This run uses the IHP SG13G2 PDK with a modified .lib file. The gates' delay, capacitance and power values were changed, so the results differ from those of the original IHP SG13G2. The other PDK files (.lef, .gds, wire RC) are unchanged.

`src/rtl/mul_add_arbiter.sv`:
```
// mul_add_arbiter
// ---------------
// Shares a single floating-point mul_add unit between NUM_REQ requesters.
// Requests are arbitrated round-robin and only one operation is in flight at a
// time. The result goes back to the granted requester as a one-cycle strobe. A
// done-timeout watchdog clears a hung unit and reports an error response.
//
// Ports
//   clk          system clock, rising edge
//   aclr_n       asynchronous active-low reset
//   req_valid    per-requester operation request
//   req_dataa    packed operand a, requester i at [i*DATA_W +: DATA_W]
//   req_datab    packed operand b, same packing
//   req_ready    one-hot accept strobe (combinational, IDLE only)
//   rsp_valid    one-hot one-cycle response strobe
//   rsp_result   response data, held until the next response
//   rsp_error    response came from a watchdog timeout
//   busy         an operation is in progress
//   grant_id     index of the current/last granted requester
//   unit_clk_en  clock enable to the mul_add unit
//   unit_aclr    active-high clear to the mul_add unit
//   unit_start   one-cycle issue strobe to the unit
//   unit_dataa   registered operand a to the unit
//   unit_datab   registered operand b to the unit
//   unit_result  result from the unit
//   unit_done    completion flag from the unit
module mul_add_arbiter #(
  parameter int NUM_REQ = 2,
  parameter int DATA_W  = 32,
  parameter int TIMEOUT = 64,
  parameter int GRANT_W = $clog2(NUM_REQ)
) (
  input  logic                        clk,
  input  logic                        aclr_n,
  input  logic [NUM_REQ-1:0]          req_valid,
  input  logic [NUM_REQ*DATA_W-1:0]   req_dataa,
  input  logic [NUM_REQ*DATA_W-1:0]   req_datab,
  output logic [NUM_REQ-1:0]          req_ready,
  output logic [NUM_REQ-1:0]          rsp_valid,
  output logic [DATA_W-1:0]           rsp_result,
  output logic                        rsp_error,
  output logic                        busy,
  output logic [GRANT_W-1:0]          grant_id,
  output logic                        unit_clk_en,
  output logic                        unit_aclr,
  output logic                        unit_start,
  output logic [DATA_W-1:0]           unit_dataa,
  output logic [DATA_W-1:0]           unit_datab,
  input  logic [DATA_W-1:0]           unit_result,
  input  logic                        unit_done
);

  // Watchdog counts 0..TIMEOUT-1 while waiting for done.
  localparam int WDOG_W = $clog2(TIMEOUT);
  localparam logic [NUM_REQ-1:0] ONE_HOT0 = NUM_REQ'(1);
  localparam logic [GRANT_W-1:0] LAST_IDX = GRANT_W'(NUM_REQ - 1);
  localparam logic [WDOG_W-1:0]  WDOG_MAX = WDOG_W'(TIMEOUT - 1);

  typedef enum logic [1:0] {
    IDLE  = 2'd0,
    ISSUE = 2'd1,
    WAIT  = 2'd2,
    RESP  = 2'd3
  } state_t;

  state_t                state_r;
  state_t                state_next_s;
  logic [GRANT_W-1:0]    last_grant_r;
  logic [GRANT_W-1:0]    last_grant_next_s;
  logic [GRANT_W-1:0]    grant_id_r;
  logic [GRANT_W-1:0]    grant_next_s;
  logic [DATA_W-1:0]     dataa_r;
  logic [DATA_W-1:0]     dataa_next_s;
  logic [DATA_W-1:0]     datab_r;
  logic [DATA_W-1:0]     datab_next_s;
  logic [WDOG_W-1:0]     wdog_r;
  logic [WDOG_W-1:0]     wdog_next_s;
  logic [DATA_W-1:0]     rsp_result_r;
  logic [DATA_W-1:0]     result_next_s;
  logic                  rsp_error_r;
  logic                  error_next_s;
  logic [NUM_REQ-1:0]    rsp_valid_r;
  logic                  unit_start_r;
  logic                  unit_clk_en_r;
  logic                  aclr_pulse_r;
  logic                  busy_r;
  logic                  fire_s;

  logic                  found_s;
  logic [GRANT_W-1:0]    winner_s;
  logic [GRANT_W-1:0]    cand_s;
  logic                  hit_s;
  logic [DATA_W-1:0]     sel_a_s;
  logic [DATA_W-1:0]     sel_b_s;

  // Round-robin search starting one past the last served requester, with wrap.
  // The wrap compare keeps the index legal for non-power-of-two NUM_REQ.
  always_comb begin
    found_s  = 1'b0;
    winner_s = '0;
    cand_s   = last_grant_r;
    hit_s    = 1'b0;
    for (int off = 0; off < NUM_REQ; off++) begin
      cand_s   = (cand_s == LAST_IDX) ? '0 : cand_s + 1'b1;
      hit_s    = ~found_s & req_valid[cand_s];
      winner_s = hit_s ? cand_s : winner_s;
      found_s  = found_s | hit_s;
    end
  end

  // AND-OR operand mux selecting the winner's packed operands.
  always_comb begin
    sel_a_s = '0;
    sel_b_s = '0;
    for (int i = 0; i < NUM_REQ; i++) begin
      sel_a_s = sel_a_s | (req_dataa[i*DATA_W +: DATA_W] & {DATA_W{winner_s == GRANT_W'(i)}});
      sel_b_s = sel_b_s | (req_datab[i*DATA_W +: DATA_W] & {DATA_W{winner_s == GRANT_W'(i)}});
    end
  end

  // Next-state and next register values for the IDLE/ISSUE/WAIT/RESP sequence.
  always_comb begin
    state_next_s      = state_r;
    last_grant_next_s = last_grant_r;
    grant_next_s      = grant_id_r;
    dataa_next_s      = dataa_r;
    datab_next_s      = datab_r;
    wdog_next_s       = wdog_r;
    result_next_s     = rsp_result_r;
    error_next_s      = rsp_error_r;
    fire_s            = 1'b0;
    case (state_r)
      IDLE: begin
        if (found_s) begin
          state_next_s = ISSUE;
          grant_next_s = winner_s;
          dataa_next_s = sel_a_s;
          datab_next_s = sel_b_s;
        end else begin
          state_next_s = IDLE;
        end
      end
      ISSUE: begin
        state_next_s = WAIT;
        wdog_next_s  = '0;
      end
      WAIT: begin
        wdog_next_s = wdog_r + 1'b1;
        // done takes precedence over a coinciding timeout
        if (unit_done) begin
          state_next_s  = RESP;
          result_next_s = unit_result;
          error_next_s  = 1'b0;
        end else if (wdog_r == WDOG_MAX) begin
          state_next_s  = RESP;
          result_next_s = '0;
          error_next_s  = 1'b1;
          fire_s        = 1'b1;
        end else begin
          state_next_s = WAIT;
        end
      end
      RESP: begin
        last_grant_next_s = grant_id_r;
        state_next_s      = IDLE;
      end
      default: begin
        state_next_s = IDLE;
      end
    endcase
  end

  // State and output registers; strobes are registered from the next state so
  // they line up with the state they belong to.
  always_ff @(posedge clk or negedge aclr_n) begin
    if (!aclr_n) begin
      state_r       <= IDLE;
      last_grant_r  <= LAST_IDX;
      grant_id_r    <= '0;
      dataa_r       <= '0;
      datab_r       <= '0;
      wdog_r        <= '0;
      rsp_result_r  <= '0;
      rsp_error_r   <= 1'b0;
      rsp_valid_r   <= '0;
      unit_start_r  <= 1'b0;
      unit_clk_en_r <= 1'b0;
      aclr_pulse_r  <= 1'b0;
      busy_r        <= 1'b0;
    end else begin
      state_r       <= state_next_s;
      last_grant_r  <= last_grant_next_s;
      grant_id_r    <= grant_next_s;
      dataa_r       <= dataa_next_s;
      datab_r       <= datab_next_s;
      wdog_r        <= wdog_next_s;
      rsp_result_r  <= result_next_s;
      rsp_error_r   <= error_next_s;
      rsp_valid_r   <= (state_next_s == RESP) ? (ONE_HOT0 << grant_next_s) : '0;
      unit_start_r  <= (state_next_s == ISSUE);
      unit_clk_en_r <= (state_next_s == ISSUE) || (state_next_s == WAIT);
      aclr_pulse_r  <= fire_s;
      busy_r        <= (state_next_s != IDLE);
    end
  end

  assign req_ready   = ((state_r == IDLE) && found_s) ? (ONE_HOT0 << winner_s) : '0;
  assign rsp_valid   = rsp_valid_r;
  assign rsp_result  = rsp_result_r;
  assign rsp_error   = rsp_error_r;
  assign busy        = busy_r;
  assign grant_id    = grant_id_r;
  assign unit_clk_en = unit_clk_en_r;
  // Unit is held in clear throughout our own reset, plus the watchdog pulse.
  assign unit_aclr   = ~aclr_n | aclr_pulse_r;
  assign unit_start  = unit_start_r;
  assign unit_dataa  = dataa_r;
  assign unit_datab  = datab_r;

endmodule

```
`config.mk`:
```
export PLATFORM = ihp-sg13g2
export DESIGN_NAME = mul_add_arbiter
export DESIGN_NICKNAME = d
export VERILOG_FILES = /design/src/rtl/mul_add_arbiter.sv
export SDC_FILE = /design/constraint.sdc
export NUM_CORES = 1
export LEC_CHECK = 0
export ABC_AREA = 1
export BUFFER_PORTS_ARGS = -buffer_cell sg13g2_buf_1
export CORE_ASPECT_RATIO = 1.25
export CORE_MARGIN = 18
export CORE_UTILIZATION = 33
export CTS_CLUSTER_DIAMETER = 200
export DETAILED_ROUTE_END_ITERATION = 6
export LIB_FILES = /design/modified/sg13g2_stdcell_typ_1p20V_25C.lib
export PLACE_DENSITY_LB_ADDON = 0.12
export SYNTH_ARGS = -nofsm -noshare
export SYNTH_HDL_FRONTEND = slang
export SYNTH_SLANG_ARGS = --single-unit
```
`constraint.sdc`:
```
create_clock -name clk -period 1 [get_ports clk]
set_clock_uncertainty 0.2 [all_clocks]
set_input_delay 0.15 -clock clk [delete_from_list [all_inputs] [get_ports clk]]
set_output_delay 0.15 -clock clk [all_outputs]
set_load 0.02 [all_outputs]
```
`ihp-sg13g2_excerpts/config.mk`:
```
# Excerpt of ihp-sg13g2/config.mk
# The design's config.mk overrides what is set with ?=.
export DONT_USE_CELLS += \
sg13g2_lgcp_1 \
sg13g2_sighold \
sg13g2_slgcp_1 \
sg13g2_dfrbp_2
export IO_PLACER_V ?= Metal2
export IO_PLACER_H ?= Metal3
export CORE_MARGIN ?= 17.5
export PLACE_DENSITY ?= 0.65
export MIN_ROUTING_LAYER    ?= Metal2
export MAX_ROUTING_LAYER    ?= Metal5
```
`ihp-sg13g2_excerpts/tech.lef`:
```
# Excerpt of ihp-sg13g2/lef/sg13g2_tech.lef
LAYER Metal1
  TYPE ROUTING ;
  DIRECTION HORIZONTAL ;
  PITCH 0.42 ;
  WIDTH 0.16 ;
END Metal1
LAYER Metal2
  TYPE ROUTING ;
  DIRECTION VERTICAL ;
  PITCH 0.48 ;
  WIDTH 0.20 ;
END Metal2
LAYER Metal3
  TYPE ROUTING ;
  DIRECTION HORIZONTAL ;
  PITCH 0.42 ;
  WIDTH 0.20 ;
END Metal3
LAYER Metal4
  TYPE ROUTING ;
  DIRECTION VERTICAL ;
  PITCH 0.48 ;
  WIDTH 0.20 ;
END Metal4
LAYER Metal5
  TYPE ROUTING ;
  DIRECTION HORIZONTAL ;
  PITCH 0.42 ;
  WIDTH 0.20 ;
END Metal5
# Excerpt of ihp-sg13g2/lef/sg13g2_stdcell.lef
SITE CoreSite
  CLASS CORE ;
  SIZE 0.48 BY 3.78 ;
END CoreSite
```
`ihp-sg13g2_excerpts/setRC.tcl`:
```
# Excerpt of ihp-sg13g2/setRC.tcl
# Resistance in kohm and capacitance in pF, per um of wire. Final timing uses extracted values instead.
set_layer_rc -layer Metal2 -resistance 2.53519E-03 -capacitance 1.69121E-04
set_layer_rc -layer Metal3 -resistance 1.54329E-03 -capacitance 1.82832E-04
set_layer_rc -layer Metal4 -resistance 6.31424E-04 -capacitance 1.66454E-04
set_layer_rc -layer Metal5 -resistance 6.84051E-04 -capacitance 8.57431E-05
set_wire_rc -signal -resistance 2.07259E-03 -capacitance 1.73072E-04
set_wire_rc -clock -resistance 2.48603E-03 -capacitance 1.44812E-04
```
`ihp-sg13g2_excerpts/modified/cells.lib`:
```
/* modified .lib: these are not the original PDK's values */
/* Excerpt of the modified library that the flow read. It holds, for a selection of cell families,
   the type with the most total area after synthesis of run 1. It also covers part of the worst
   setup path after layout of run 1. Some of that path's arcs have their delay table, with only the
   index points near the path's slews and loads. The other tables are samples, cut to their first
   index points. Everything else is left out. */
/* /design/modified/sg13g2_stdcell_typ_1p20V_25C.lib (modified) */
library (sg13g2_stdcell_typ_1p20V_25C) {
  delay_model : table_lookup;
  capacitive_load_unit (1,pf);
  leakage_power_unit : "1pW";
  time_unit : "1ns";
  voltage_unit : "1V";
  nom_voltage : 1.2;
  power_lut_template (POWER_7x7ds1) {
    variable_1 : input_transition_time;
    variable_2 : total_output_net_capacitance;
  }
  lu_table_template (TIMING_DELAY_7x7ds1) {
    variable_1 : input_net_transition;
    variable_2 : total_output_net_capacitance;
  }
  power_lut_template (passive_POWER_7x1ds1) {
    variable_1 : input_transition_time;
  }
  cell (sg13g2_a21oi_1) {
    area : 9.072;
    cell_leakage_power : 96.1607;
    pin (Y) {
      direction : "output";
      function : "!((A1*A2)+B1)";
      timing () {
        related_pin : "A1";
        timing_sense : negative_unate;
        timing_type : combinational;
        cell_rise (TIMING_DELAY_7x7ds1) {
          index_1 ("0.0186, 0.0966, 0.174");
          index_2 ("0.001, 0.0234, 0.039");
          values ( \
            "0.0539467, 0.205508, 0.309046", \
            "0.083545, 0.242836, 0.346862", \
            "0.0997471, 0.27422, 0.379569" \
          );
        }
      }
    }
    pin (A1) {
      direction : "input";
      capacitance : 0.00271253;
      rise_capacitance : 0.00268733;
      fall_capacitance : 0.00273773;
    }
    pin (A2) {
      direction : "input";
      capacitance : 0.00274454;
      rise_capacitance : 0.00278624;
      fall_capacitance : 0.00270284;
    }
    pin (B1) {
      direction : "input";
      capacitance : 0.00259046;
      rise_capacitance : 0.00265392;
      fall_capacitance : 0.00252701;
    }
  }
  cell (sg13g2_buf_16) {
    area : 45.36;
    pin (X) {
      direction : "output";
      function : "A";
      timing () {
        related_pin : "A";
        timing_sense : positive_unate;
        timing_type : combinational;
        cell_fall (TIMING_DELAY_7x7ds1) {
          index_1 ("0.0186, 0.0966");
          index_2 ("0.001, 0.3744, 0.624");
          values ( \
            "0.0504983, 0.103648, 0.13225", \
            "0.0801256, 0.13431, 0.162842" \
          );
        }
      }
    }
    pin (A) {
      direction : "input";
      capacitance : 0.0121054;
      rise_capacitance : 0.0123084;
      fall_capacitance : 0.0119024;
    }
  }
  cell (sg13g2_buf_8) {
    area : 23.5872;
    cell_leakage_power : 429.468;
    pin (X) {
      direction : "output";
      function : "A";
      timing () {
        related_pin : "A";
        timing_sense : positive_unate;
        timing_type : combinational;
        cell_rise (TIMING_DELAY_7x7ds1) {
          index_1 ("0.0186, 0.0966");
          index_2 ("0.001, 0.1872");
          values ( \
            "0.0446963, 0.102969", \
            "0.0749428, 0.134156" \
          );
        }
      }
    }
    pin (A) {
      direction : "input";
      capacitance : 0.0060817;
      rise_capacitance : 0.00618328;
      fall_capacitance : 0.00598013;
    }
  }
  cell (sg13g2_dfrbpq_1) {
    area : 48.9888;
    cell_leakage_power : 250.153;
    pin (Q) {
      direction : "output";
      function : "IQ";
      timing () {
        related_pin : "CLK";
        timing_sense : non_unate;
        timing_type : rising_edge;
        cell_fall (TIMING_DELAY_7x7ds1) {
          index_1 ("0.0186, 0.0966");
          index_2 ("0.001, 0.0234, 0.039");
          values ( \
            "0.205199, 0.278127, 0.324162", \
            "0.255219, 0.328314, 0.374532" \
          );
        }
      }
    }
    pin (CLK) {
      direction : "input";
      capacitance : 0.00246502;
      rise_capacitance : 0.00264272;
      fall_capacitance : 0.00225769;
      internal_power () {
        rise_power (passive_POWER_7x1ds1) {
          index_1 ("0.0186, 0.0966, 0.174");
          values ( \
            "0.00927931, 0.00895482, 0.008977" \
          );
        }
      }
    }
    pin (D) {
      direction : "input";
      capacitance : 0.00126346;
      rise_capacitance : 0.00125448;
      fall_capacitance : 0.00127245;
    }
    pin (RESET_B) {
      direction : "input";
      capacitance : 0.00452713;
      rise_capacitance : 0.00453597;
      fall_capacitance : 0.00451976;
    }
    ff (IQ,IQN) {
      clear : "RESET_B'";
      clocked_on : "CLK";
      next_state : "D";
    }
  }
  cell (sg13g2_inv_1) {
    area : 5.4432;
    cell_leakage_power : 37.1719;
    pin (Y) {
      direction : "output";
      function : "!(A)";
    }
    pin (A) {
      direction : "input";
      capacitance : 0.00192119;
      rise_capacitance : 0.00195586;
      fall_capacitance : 0.00188653;
    }
  }
  cell (sg13g2_inv_16) {
    area : 34.4736;
    pin (Y) {
      direction : "output";
      function : "!(A)";
      timing () {
        related_pin : "A";
        timing_sense : negative_unate;
        timing_type : combinational;
        cell_fall (TIMING_DELAY_7x7ds1) {
          index_1 ("0.0186, 0.0966, 0.174");
          index_2 ("0.001, 0.3744");
          values ( \
            "0.0192907, 0.0773541", \
            "0.0353282, 0.123595", \
            "0.0435421, 0.15833" \
          );
        }
      }
    }
    pin (A) {
      direction : "input";
      capacitance : 0.0291722;
      rise_capacitance : 0.0296907;
      fall_capacitance : 0.0286536;
    }
  }
  cell (sg13g2_nand2_1) {
    area : 7.2576;
    cell_leakage_power : 65.8089;
    pin (Y) {
      direction : "output";
      function : "!(A*B)";
      timing () {
        related_pin : "A";
        timing_sense : negative_unate;
        timing_type : combinational;
        cell_rise (TIMING_DELAY_7x7ds1) {
          index_1 ("0.0186, 0.0966");
          index_2 ("0.001, 0.0234");
          values ( \
            "0.0170385, 0.0651452", \
            "0.0327792, 0.0971347" \
          );
        }
      }
      internal_power () {
        related_pin : "B";
        rise_power (POWER_7x7ds1) {
          index_1 ("0.0186, 0.0966, 0.174");
          index_2 ("0.001, 0.0234, 0.039");
          values ( \
            "0.00174552, 0.00187754, 0.00185545", \
            "0.00160901, 0.00175573, 0.00176038", \
            "0.00171311, 0.00170054, 0.00173375" \
          );
        }
      }
    }
    pin (A) {
      direction : "input";
      capacitance : 0.00245304;
      rise_capacitance : 0.00248849;
      fall_capacitance : 0.00241759;
    }
    pin (B) {
      direction : "input";
      capacitance : 0.0025314;
      rise_capacitance : 0.00263163;
      fall_capacitance : 0.00243117;
    }
  }
  cell (sg13g2_nor2_1) {
    area : 7.2576;
    cell_leakage_power : 62.1926;
    pin (Y) {
      direction : "output";
      function : "!(A+B)";
    }
    pin (A) {
      direction : "input";
      capacitance : 0.00215888;
      rise_capacitance : 0.00213865;
      fall_capacitance : 0.00217912;
    }
    pin (B) {
      direction : "input";
      capacitance : 0.00207253;
      rise_capacitance : 0.00212487;
      fall_capacitance : 0.00202019;
    }
  }
  cell (sg13g2_nor2_2) {
    area : 10.8864;
    pin (Y) {
      direction : "output";
      function : "!(A+B)";
      timing () {
        related_pin : "A";
        timing_sense : negative_unate;
        timing_type : combinational;
        cell_rise (TIMING_DELAY_7x7ds1) {
          index_1 ("0.0186, 0.0966");
          index_2 ("0.001, 0.0234");
          values ( \
            "0.0334854, 0.0902726", \
            "0.0533189, 0.116363" \
          );
        }
      }
    }
    pin (A) {
      direction : "input";
      capacitance : 0.00412036;
      rise_capacitance : 0.0040879;
      fall_capacitance : 0.00415282;
    }
    pin (B) {
      direction : "input";
      capacitance : 0.00397907;
      rise_capacitance : 0.0040833;
      fall_capacitance : 0.00387483;
    }
  }
  cell (sg13g2_nor2b_2) {
    area : 12.7008;
    pin (Y) {
      direction : "output";
      function : "!(A+!B_N)";
      timing () {
        related_pin : "A";
        timing_sense : negative_unate;
        timing_type : combinational;
        cell_rise (TIMING_DELAY_7x7ds1) {
          index_1 ("0.0186, 0.0966");
          index_2 ("0.001, 0.0468");
          values ( \
            "0.0261136, 0.14188", \
            "0.0436095, 0.171907" \
          );
        }
      }
      timing () {
        related_pin : "B_N";
        timing_sense : positive_unate;
        timing_type : combinational;
        cell_rise (TIMING_DELAY_7x7ds1) {
          index_1 ("0.0186, 0.0966");
          index_2 ("0.001, 0.0468");
          values ( \
            "0.0667737, 0.181885", \
            "0.0990964, 0.214308" \
          );
        }
      }
    }
    pin (A) {
      direction : "input";
      capacitance : 0.00402687;
      rise_capacitance : 0.00413787;
      fall_capacitance : 0.00391588;
    }
    pin (B_N) {
      direction : "input";
      capacitance : 0.00190313;
      rise_capacitance : 0.00193476;
      fall_capacitance : 0.0018715;
    }
  }
  cell (sg13g2_o21ai_1) {
    area : 9.072;
    cell_leakage_power : 75.984;
    pin (Y) {
      direction : "output";
      function : "!((A1+A2)*B1)";
      timing () {
        related_pin : "A1";
        timing_sense : negative_unate;
        timing_type : combinational;
        cell_rise (TIMING_DELAY_7x7ds1) {
          index_1 ("0.0186, 0.0966");
          index_2 ("0.001, 0.0234, 0.039");
          values ( \
            "0.0701836, 0.234808, 0.347533", \
            "0.100116, 0.268834, 0.381856" \
          );
        }
      }
      internal_power () {
        related_pin : "B1";
        rise_power (POWER_7x7ds1) {
          index_1 ("0.0186, 0.0966");
          index_2 ("0.001, 0.0234, 0.039");
          values ( \
            "0.00229577, 0.00299195, 0.00298162", \
            "0.00208786, 0.002672, 0.00272482" \
          );
        }
      }
    }
    pin (A1) {
      direction : "input";
      capacitance : 0.00236009;
      rise_capacitance : 0.00242493;
      fall_capacitance : 0.00229524;
    }
    pin (A2) {
      direction : "input";
      capacitance : 0.00233842;
      rise_capacitance : 0.00246928;
      fall_capacitance : 0.00220756;
    }
    pin (B1) {
      direction : "input";
      capacitance : 0.00224674;
      rise_capacitance : 0.00230973;
      fall_capacitance : 0.00218375;
    }
  }
}
```
(results with the modified .lib)
Word level (Yosys, flattened, before mapping)
Cells that the tools add are included.

cells by class
  add/sub/neg operators = 3
  $mul = 0
  div/mod/pow operators = 0
  magnitude comparators = 2
  equality and inequality tests = 7
  shifts and indexed selects = 2
  multiplexer cells = 24
  bitwise operators = 12
  reduce and logical (&&, ||, !) cells = 8

operator list
  operator             number
  $and 32x32->32       4
  $mux 32              2
  $or 32x32->32        2
  $mux 1               18
  $pmux 6 s2           1
  $eq 2x2->1 const B   4
  $pmux 2 s4           1
  $add 6x1->6 const B  1
  $eq 6x6->1 const B   1
  $reduce_bool 2->1    3
  $eq 2x1->1 const B   2
  $lt 1x2->1 const B   2
  $mux 2               2
  $reduce_and 2->1     2
  $shl 1x1->2 const A  2
  $not 1->1            3
  $add 1x1->1 const B  2
  $logic_not 2->1      1
  $or 1x1->1           2
  $and 1x1->1          1
  $logic_and 1x1->1    1
  $logic_or 1x1->1     1

storage, ports and cells
  register bits after elaboration = 113
  latch bits = 0
  RAM bits = 0
  memory bits (read-only) = 0
  input bits = 165
  output and inout port bits = 106
  word-level logic and storage cells = 71
  memories = 0

Depth between registers and ports, before layout
Gate-level depths: netlist of run 1.

  depth in word-level cells = 12
  gate-level depth with buffers = 9
  depth with buffers taken out = 7

Least setup slack after synthesis of run 1
OpenSTA, ideal clock, no wires.

  kind = reg2out
  start point = reg state_r[1]
  end point = out req_ready[0]
  arrival = 705 ps
  data required time = 650 ps
  slack = -55 ps
  stages on the path, launching flop included = 8
  path buffers = 3
  cells stage by stage = dfrbpq_1 -> nor2_2 -> nor2b_2 -> buf_8 -> inv_4 -> buf_8 -> buf_8 -> nor2b_1

on the way
  cells in the longest elaborated chain, start to end = 3

ends and longest elaborated chain
  element                 RTL line  source
  from (decl)             66        state_t state_r;
  from (signal assigned)  191       state_r <= state_next_s;
  $logic_not 2->1         207       assign req_ready = ((state_r == IDLE) && found_s) ? (ONE_HOT0 << winner_s) : '0;
  $logic_and 1x1->1       207
  $mux 2                  207
  to (decl)               38        output logic [NUM_REQ-1:0] req_ready,

No other way between the ends.

Final worst setup path of run 1
  start point = reg state_r[0]
  end point = out req_ready[0]

Same word-level chain as after synthesis.

The excerpt's cells in the synthesized netlist of run 1
instances and area
  library cell      number  area of all instances (µm²)
  dfrbpq_1          113     5535.7
  nand2_1           155     1124.9
  o21ai_1           67      607.8
  nor2_1            68      493.5
  buf_8             15      353.8
  buf_16            6       272.2
  nor2_2            4       43.5
  nor2b_2           3       38.1
  a21oi_1           3       27.2
  inv_1             4       21.8
  other types (11)  188     1834.4
  all cells         626     10353.0

Cell delays on the worst setup path of the routed design of run 1
Extracted parasitics: loads include the wires, and delays are computed at the effective capacitance, not at the whole load.

launch
  kind = reg2out
  clock arrival at the launching flip-flop = 0.2412 ns

arcs
  library cell  pins      edge in and out  input wire delay (ns)  input slew (ns)  fanout  output load (pF)  arc delay (ns)  output arrival (ns)
  dfrbpq_1      CLK -> Q  rise -> fall     0.0000                 0.0176           2       0.0070            0.2241          0.4653
  nor2_2        A -> Y    fall -> rise     0.0000                 0.0408           2       0.0061            0.0526          0.5179
  nor2b_2       B_N -> Y  rise -> rise     0.0000                 0.0378           2       0.0115            0.1012          0.6191
  buf_8         A -> X    rise -> rise     0.0001                 0.0549           2       0.0351            0.0693          0.6886
  inv_16        A -> Y    rise -> fall     0.0005                 0.0251           2       0.0159            0.0230          0.7121
  buf_16        A -> X    fall -> fall     0.0002                 0.0122           2       0.0145            0.0500          0.7623
  nor2b_2       A -> Y    fall -> rise     0.0004                 0.0148           1       0.0110            0.0504          0.8130
  buf_8         A -> X    rise -> rise     0.0002                 0.0524           1       0.0267            0.0657          0.8789

end of the path
  arrival = 0.8795 ns
  data required time = 0.6500 ns
  slack = -0.2295 ns

(results with the modified .lib)
==> reports/results.txt, run 1 <==
The relative max-transition margin is 93.3%. Starting utilization of the core area: 33.4%. For the data required time of the worst path, the log shows 0.65 ns. The top flip-flop cell by instance count after synthesis is sg13g2_dfrbpq_1. For the pin with the worst max-slew slack, the measured transition is 0.167 ns. The clock drives 113 sinks. The number of CTS-inserted buffers is 49, and the portion of the post-synthesis area used by sequential elements is 53.5%. The H-tree was split into 5 levels. The number of vias after detailed routing was 6058; the mean cell area of the mapped netlist was 16.5 µm².

The number of synthesis warnings was 1. The run gives 0 as the total count of hold-check failures in the final report. For this run, the top clock speed supported by timing is 813 MHz. The run gives 0.608 as the routability-driven placement congestion ratio. Setup repair after global routing could not meet its margin everywhere. The fraction of final layout cells with drive strength greater than 1 was 18.7%. Across all register-to-register paths, the minimum setup slack is -0.17 ns. The tools report the final worst slack as -0.230 ns.

The number of antenna violations at the first check in global routing is 0, and the clock-pin slew on the worst setup and hold paths is 0.02 ns. Counting flops and latches in the post-synthesis netlist gives 113. After detailed routing, the number of remaining DRC violations is 0. The number of max-fanout violations in the final report is 1, and the die boundary height is 234 µm. Summed over all layers, the routed wires come to 30.0 mm. The residual antenna-violating net count after detailed routing is 0. The average wire length per cell after detail routing came out at 24.1 µm. Synthesis produced a netlist whose cell count is 626. The most critical setup path has its startpoint at state_r[0]. The tools report the final net count as 1398. The final-report max-slew violation count was 0. The worst-path maximum fanout is 2. For the final sum of negative setup slack, the log shows -10.21 ns. The top-level I/O count is 271. TritonCTS built the clock tree. The tools report the net count of the mapped netlist as 791. The insertion delay of the later-clocked pin in the worst-skew pair came out at 0.24 ns.

The tightest min-delay check is of the in -> async type. The share of the clock period used by the worst path after layout was 123%. The root buffer cell chosen for the clock tree is sg13g2_buf_8. The share of the synthesized area in the top cell type works out to 53.5%. For the number of global-route vias before repair, the log shows 6550. The peak ir drop on the vdd network is 13700 µV. The tools report the arrival time reported for the critical path endpoint as 0.88 ns. The leading cell type by number of instances after synthesis was sg13g2_nand2_1. The die is 194 µm wide. Setup violations remaining at the end of the flow were counted as 103. Leakage power of the design: 0.577 µW. The flow ran to the end, but the final reports show violations. The detailed router finished its first iteration with 296 violations.

The type of element capturing the critical path was a primary output. Ranked by instance count, the synthesized netlist is headed by sg13g2_nand2_1 (155), sg13g2_dfrbpq_1 (113), sg13g2_nand2b_1 (68), sg13g2_nor2_1 (68), sg13g2_o21ai_1 (67). The number of buffers on the longest clock path was 3; the power density over cell area was 1460 mW/mm².

The total area inside the core boundary comes to 0.0310 mm². The run gives 0.0104 mm² as the summed instance area of the synthesized netlist. The worst setup path is launched from a flop. Prior to clock tree synthesis, the placed netlist has a worst setup slack of -0.158 ns. The worst path needs 1.23 ns of the cycle, external delays included. Dividing the detail-routed via count by the number of cells gives 4.86. The worst register-to-register path begins at state_r[0].

In the global route stage, overall resource usage came out at 8.69%. The worst reg2reg path depth works out to 10. The detailed-placement wirelength estimate is 22.0 mm, and the total grt overflow is 0.

The tap cell count is 0. Entering global routing, the biggest net connects 17 pins. The logs give 1246 for the non-filler instance count after layout and 45.4 mm for the wire length of the first global-routing pass. The number of different library cells used by synthesis comes to 21. The floorplan has 52 rows. Of all cell types, the one taking the most synthesized area is sg13g2_dfrbpq_1. The count of buffers from port buffering is 270. The floorplan step defined a die boundary enclosing 0.0455 mm².

For the number of cells in the design after placement, the log shows 996. The final reports fail on fanout limit, setup timing. The number of antenna diodes in the final layout is 0. After synthesis, the cell types taking the most area are sg13g2_dfrbpq_1 (53%), sg13g2_nand2_1 (11%), sg13g2_nand2b_1 (6.0%).

Max capacitance violation total: 0. For this run, the detailed router's first-pass iteration total came to 4. The worst setup path is of the reg -> out kind. The growth of design area from synthesis to finish was 72.4%.
## layout make-up
type / count / area, µm²
timing repair buffer: 596 / 6520
sequential: 113 / 5540
inverter: 7 / 76.2
clock buffer: 64 / 1720
fill: 1653 / 13200
multi-input combinational: 466 / 3990
## through the flow
step,power (µW),hold WS [ns],instance area [µm²],utilization (%)
after floorplan,12600,0.0479,10400,-
after global placement,14600,0.0955,12600,40.6
after detailed placement,14700,0.0967,12600,40.6
after CTS,25200,0.0306,17400,56.1
after global routing,27200,0.0405,17800,57.5
final,26000,0.0386,17800,57.5
## timing repair
action	in CTS	in global routing
resized for setup	42	67
pin swaps	3	9
hold buffers	161	0
hold endpoints to repair	97	0
endpoints found under the setup margin	108	126
cloned	0	0
setup buffers	22	16
## critical path, stage by stage (launching register included)
cell and delay, ns:
sg13g2_dfrbpq_1 0.22, sg13g2_nor2_2 0.05, sg13g2_nor2b_2 0.10, sg13g2_buf_8 0.07, sg13g2_inv_16 0.02, sg13g2_buf_16 0.05
sg13g2_nor2b_2 0.05, sg13g2_buf_8 0.07
## power breakdown
part / switching [µW] / total, µW / internal (µW)
clock network: 1560 / 9110 / 7550
logic: 3890 / 8700 / 4820
registers: 589 / 8200 / 7610
total: 6030 / 26000 / 20000
## sequential cells by signal, summed over array words and instances, names as in the netlist
| signal | cells |
|---|---|
| state_r | 2 |
| grant_id | 1 |
| rsp_error | 1 |
| rsp_result | 32 |
| unit_dataa | 32 |
| unit_datab | 32 |
| wdog_r | 6 |
| aclr_pulse_r | 1 |
| rsp_valid | 2 |
| last_grant_r | 1 |
| busy | 1 |
| unit_start | 1 |
| unit_clk_en | 1 |
## cell usage in the layout (no fill, tap or decap)
cell / instances
sg13g2_nor3_1: 1
sg13g2_a21oi_2: 1
sg13g2_a21oi_1: 2
sg13g2_nand2_2: 59
sg13g2_inv_1: 3
sg13g2_nand2_1: 150
sg13g2_nand3_1: 36
sg13g2_nor3_2: 1
sg13g2_buf_16: 21
sg13g2_nand2b_2: 1
sg13g2_nand2b_1: 68
sg13g2_inv_16: 1
sg13g2_buf_1: 345
sg13g2_dfrbpq_2: 3
sg13g2_o21ai_1: 67
sg13g2_nor2b_1: 3
sg13g2_nor2_2: 5
sg13g2_nor2_1: 67
sg13g2_inv_4: 1
sg13g2_nor2b_2: 5
sg13g2_dfrbpq_1: 110
sg13g2_inv_2: 2
sg13g2_dlygate4sd3_1: 161
sg13g2_buf_4: 25
sg13g2_buf_8: 56
sg13g2_buf_2: 52
## path summary, 6_finish.rpt
path,end
max,req_ready[0]
min,unit_dataa[11]
max reg2reg,unit_datab[6]
min reg2reg,rsp_result[10]
max in group asynchronous,unit_dataa[27]
min in group clk,unit_dataa[20]
## logic make-up after synthesis
logic type	share of synthesized area (%)
DFF	53.5
buffers and inverters	8.43
and+or+nand+nor	32.0
AOI/OAI and AO/OA	6.13
## metal layers
layer | GRT usage (%) | routed length [µm] | up-vias
Metal3 | 13.8 | 13100 | 88
Metal1 | - | - | 3302
Metal5 | 0 | 0 | -
Metal4 | 0.226 | 704 | 0
Metal2 | 21.7 | 16200 | 2668
Power figures use the tool's default switching activity.
==> inputs of run 2 (changes only) <==
BUFFER_PORTS_ARGS = not set   (was -buffer_cell sg13g2_buf_1)
DONT_BUFFER_PORTS = 1   (was not set)
REMOVE_ABC_BUFFERS = 1   (was not set)
(results with the modified .lib)
==> run 2 against run 1 <==
Net effect: the flow finishes with violations (hold timing, fanout limit, setup timing); total power increased by 3.1%; sequential share of layout area grew 1.6 points; via count decreased by 6.1%; hold slack worse by 0.19 ns; clock power hardly changed; die area stayed put; setup slack better by 0.036 ns; sequential power is 4.5% higher; register-to-register slack improved by 0.02 ns; global-route usage hardly changed; flip-flop and latch count unchanged; fmax rose by 3.0%; highest routed layer unchanged.
==> reports/results.txt, run 2 (same netlist as run 1, synthesis figures left out) <==
The logs give 0 (unchanged) for the antenna cell count and 114 (+114) for the total count of hold-check failures in the final report. Leaving out fill and tap cells, the most frequent cells in the layout are sg13g2_dlygate4sd3_1 (162), sg13g2_nand2_2 (130), sg13g2_buf_1 (108), sg13g2_dfrbpq_1 (106), sg13g2_nand2_1 (79). Startpoint kind of the worst setup timing path: a flop. The count of buffers from port buffering is 0 (-100%).

The total grt overflow came out at 0 (unchanged). The leading cell type in the layout, fill and taps excluded was sg13g2_dlygate4sd3_1. The tap cell count came out at 0 (unchanged).

Number of hold buffers added after cts: 162 (+0.62%). The signal on the critical path passes through nor2_2 > nor2b_2 > inv_4 > buf_8 > nor2b_2 > buf_8. The die width works out to 194 µm (unchanged). The number of setup violations in the final report is 107 (+3.9%). Largest stage delay on the critical path: 0.23 ns (about the same). Clock-pin slew on the worst setup and hold paths: 0.02 ns (about the same). STA classifies the critical path endpoint as a primary output.

The area of the die is 0.0455 mm² (unchanged), and the final net count is 1184 (-15%). Total area of multi-input combinational cells: 0.00426 mm² (+6.8%). Cell-internal power: 20600 µW (+2.8%).

The tools report the detailed-route DRC error count as 0 (unchanged). The maximum number of pins on one net before global-route repair is 115 (+98). Type of the setup path with the least slack: reg -> out. The net switching share of the total power is 23.4% (+0.21 points). The number of max-fanout violations in the final report was 1 (unchanged); the worst reg2reg path depth was 8 (-2).

The tools report the global routing usage summed across all routing layers as 8.70% (+0.013 points). For the highest clock rate, the log shows 838 MHz (+3.0%). The logs give 33.4% (unchanged) for the starting utilization of the core area and 44.8 mm (-1.5%) for the wire length of the first global-routing pass.

For the number of buffers on the longest clock path, the log shows 3 (unchanged). Setup repair after global routing could not meet its margin everywhere. The power density over cell area was 1580 mW/mm² (+8.2%); the number of DRC violations after detailed-routing iteration 0 was 392 (+32%). The tools report the top-level I/O count as 271 (unchanged). In this run the worst hold path is classified as in -> async. The worst register-to-register path ends at unit_dataa[31]. The number of vias after detailed routing is 5687 (-6.1%), and the ratio of routed vias to standard cells is 5.51 (+13%).

The startpoint identified for the worst register-to-register timing path is state_r[0]. The average wire length per cell after detail routing was 29.1 µm (+21%). The post-layout minimum cycle time works out to 1.19 ns (-0.0361 ns). Total net switching power: 6270 µW (+4.0%). The worst-path maximum fanout was 2 (unchanged); the final-report max-slew violation count was 0 (unchanged).

For the final worst slack, the log shows -0.193 ns (+0.0361 ns). The final reports fail on hold timing, fanout limit, setup timing. The arrival time reported for the critical path endpoint is 0.84 ns (-0.04 ns), and the register-to-register path setup slack is -0.15 ns (+0.02 ns). The logs give 14000 µV (+2.4%) for the peak ir drop on the vdd network and 26800 µW (+3.1%) for the overall power consumption. The tools report the data required time of the worst path as 0.65 ns (about the same). The critical path's slowest cell is sg13g2_dfrbpq_1.

For the insertion delay of the later-clocked pin in the worst-skew pair, the log shows 0.25 ns (about the same). The power share of the sequential group was 32.0% (+0.5 points). Residual antenna-violating net count after detailed routing: 0 (unchanged). The logs give 19.9 mm (-9.3%) for the detailed-placement wirelength estimate and -0.153 ns (-0.192 ns) for the final hold slack.

First-pass iteration count of the detailed router: 5 (+1). The buffer and inverter count on the worst path was 3 (-1). The tools report the relative max-transition margin as 92.1% (-1.3 points). The number of antenna violations at the first check in global routing was 0 (unchanged); the clock sink count was 113 (unchanged). The die boundary height was 234 µm (unchanged). For the fraction of power consumed by combinational cells, the log shows 34.0% (+0.6 points). The share of the clock period used by the worst path after layout was 119% (-3.6 points); the fraction of final layout cells with drive strength greater than 1 was 32.5% (+14 points).

The run gives 764 (-23%) as the number of cells in the design after placement. TritonCTS built the clock tree. The logs give 52 (unchanged) for the number of placement rows and 0.610 (+0.35%) for the routability-driven placement congestion ratio. On the critical path the largest part of the delay comes from flip-flops.

The number of CTS-inserted buffers came out at 49 (unchanged). The flow ran to the end, but the final reports show violations. The total area of sequential cells was 0.00555 mm² (+0.13%). The non-filler instance count after layout is 1032 (-17%), and the transition at the pin with the smallest max-transition slack is 0.198 ns (+0.0314 ns). The cell sitting at the root of the clock tree is a sg13g2_buf_8.

For the total number of H-tree levels, the log shows 5 (unchanged). The logs give 30.1 mm (about the same) for the total wirelength of the detailed-routed design and 0.0310 mm² (unchanged) for the placeable core area. The max capacitance violation total is 0 (unchanged), and the number of inserted filler cells in the final layout is 1614 (-2.4%).

The run gives 34.1% (-0.9 points) as the clock network power share. The tools report the leakage power of the design as 0.617 µW (+6.9%). The run gives 6019 (-8.1%) as the number of global-route vias before repair. The growth of design area from synthesis to finish came out at 64.3%.
-- run 2: how the worst max path moves through the flow --
stage / start / depth (start not counted) / endpoint / slack, ns
floorplan: state_r[1] / 4 / req_ready[0] / -1.13
global placement: state_r[1] / 6 / unit_datab[2] / -0.14
detailed placement: state_r[1] / 6 / unit_dataa[24] / -0.17
CTS: state_r[0] / 6 / req_ready[0] / -0.22
global route: state_r[0] / 6 / req_ready[0] / -0.26
finish: state_r[0] / 6 / req_ready[0] / -0.19
-- run 2: timing repair --
action,4_1_cts,5_1_grt
cloned,0,0
hold endpoints to repair,188,56
gates resized for setup,97,158
pin swaps,5,33
setup buffers,24,19
setup endpoints to repair,111,147
-- run 2: power by group through the flow --
stage / Sequential [µW] / Combinational [µW] / Clock, µW
finish: 8570 / 9110 / 9140
global route: 8720 / 9840 / 9490
CTS: 8530 / 7160 / 9230
detailed placement: 8470 / 5780 / 0
global placement: 8460 / 5700 / 0
floorplan: 9240 / 2140 / 0
-- run 2: stage by stage --
| step | setup TNS (ns) | cell area [µm²] | setup slack, ns | util, % |
|---|---|---|---|---|
| CTS | -13.94 | 15900 | -0.222 | 51.3 |
| floorplan | -75.10 | 9530 | -1.13 | - |
| detailed placement | -10.69 | 10900 | -0.172 | 35.1 |
| global placement | -8.42 | 10900 | -0.137 | 35.1 |
| finish | -11.25 | 17000 | -0.193 | 54.8 |
| global route | -18.21 | 17000 | -0.258 | 54.8 |
-- run 2: layout make-up --
| class | instances | share of cell area, % |
|---|---|---|
| flip-flops and latches | 113 | 32.6 |
| repair buffers | 382 | 31.9 |
| multi-input cells | 466 | 25.0 |
| clock buffers | 64 | 10.1 |
| inverters | 7 | 0.331 |
-- run 2: worst register-to-register path: stages, from the launching register on --
cell             delay, ns
sg13g2_dfrbpq_1       0.23
sg13g2_nor2_2         0.05
sg13g2_nor2b_2        0.11
sg13g2_buf_2          0.07
sg13g2_buf_8          0.06
sg13g2_buf_16         0.06
sg13g2_buf_8          0.05
sg13g2_nand2_2        0.03
sg13g2_o21ai_1        0.10
-- run 2: per-layer routing --
| layer | GRT usage [%] | wire length (µm) |
|---|---|---|
| Metal2 | 21.6 | 15700 |
| Metal5 | 0 | 0 |
| Metal4 | 0.324 | 921 |
| Metal3 | 13.8 | 13400 |
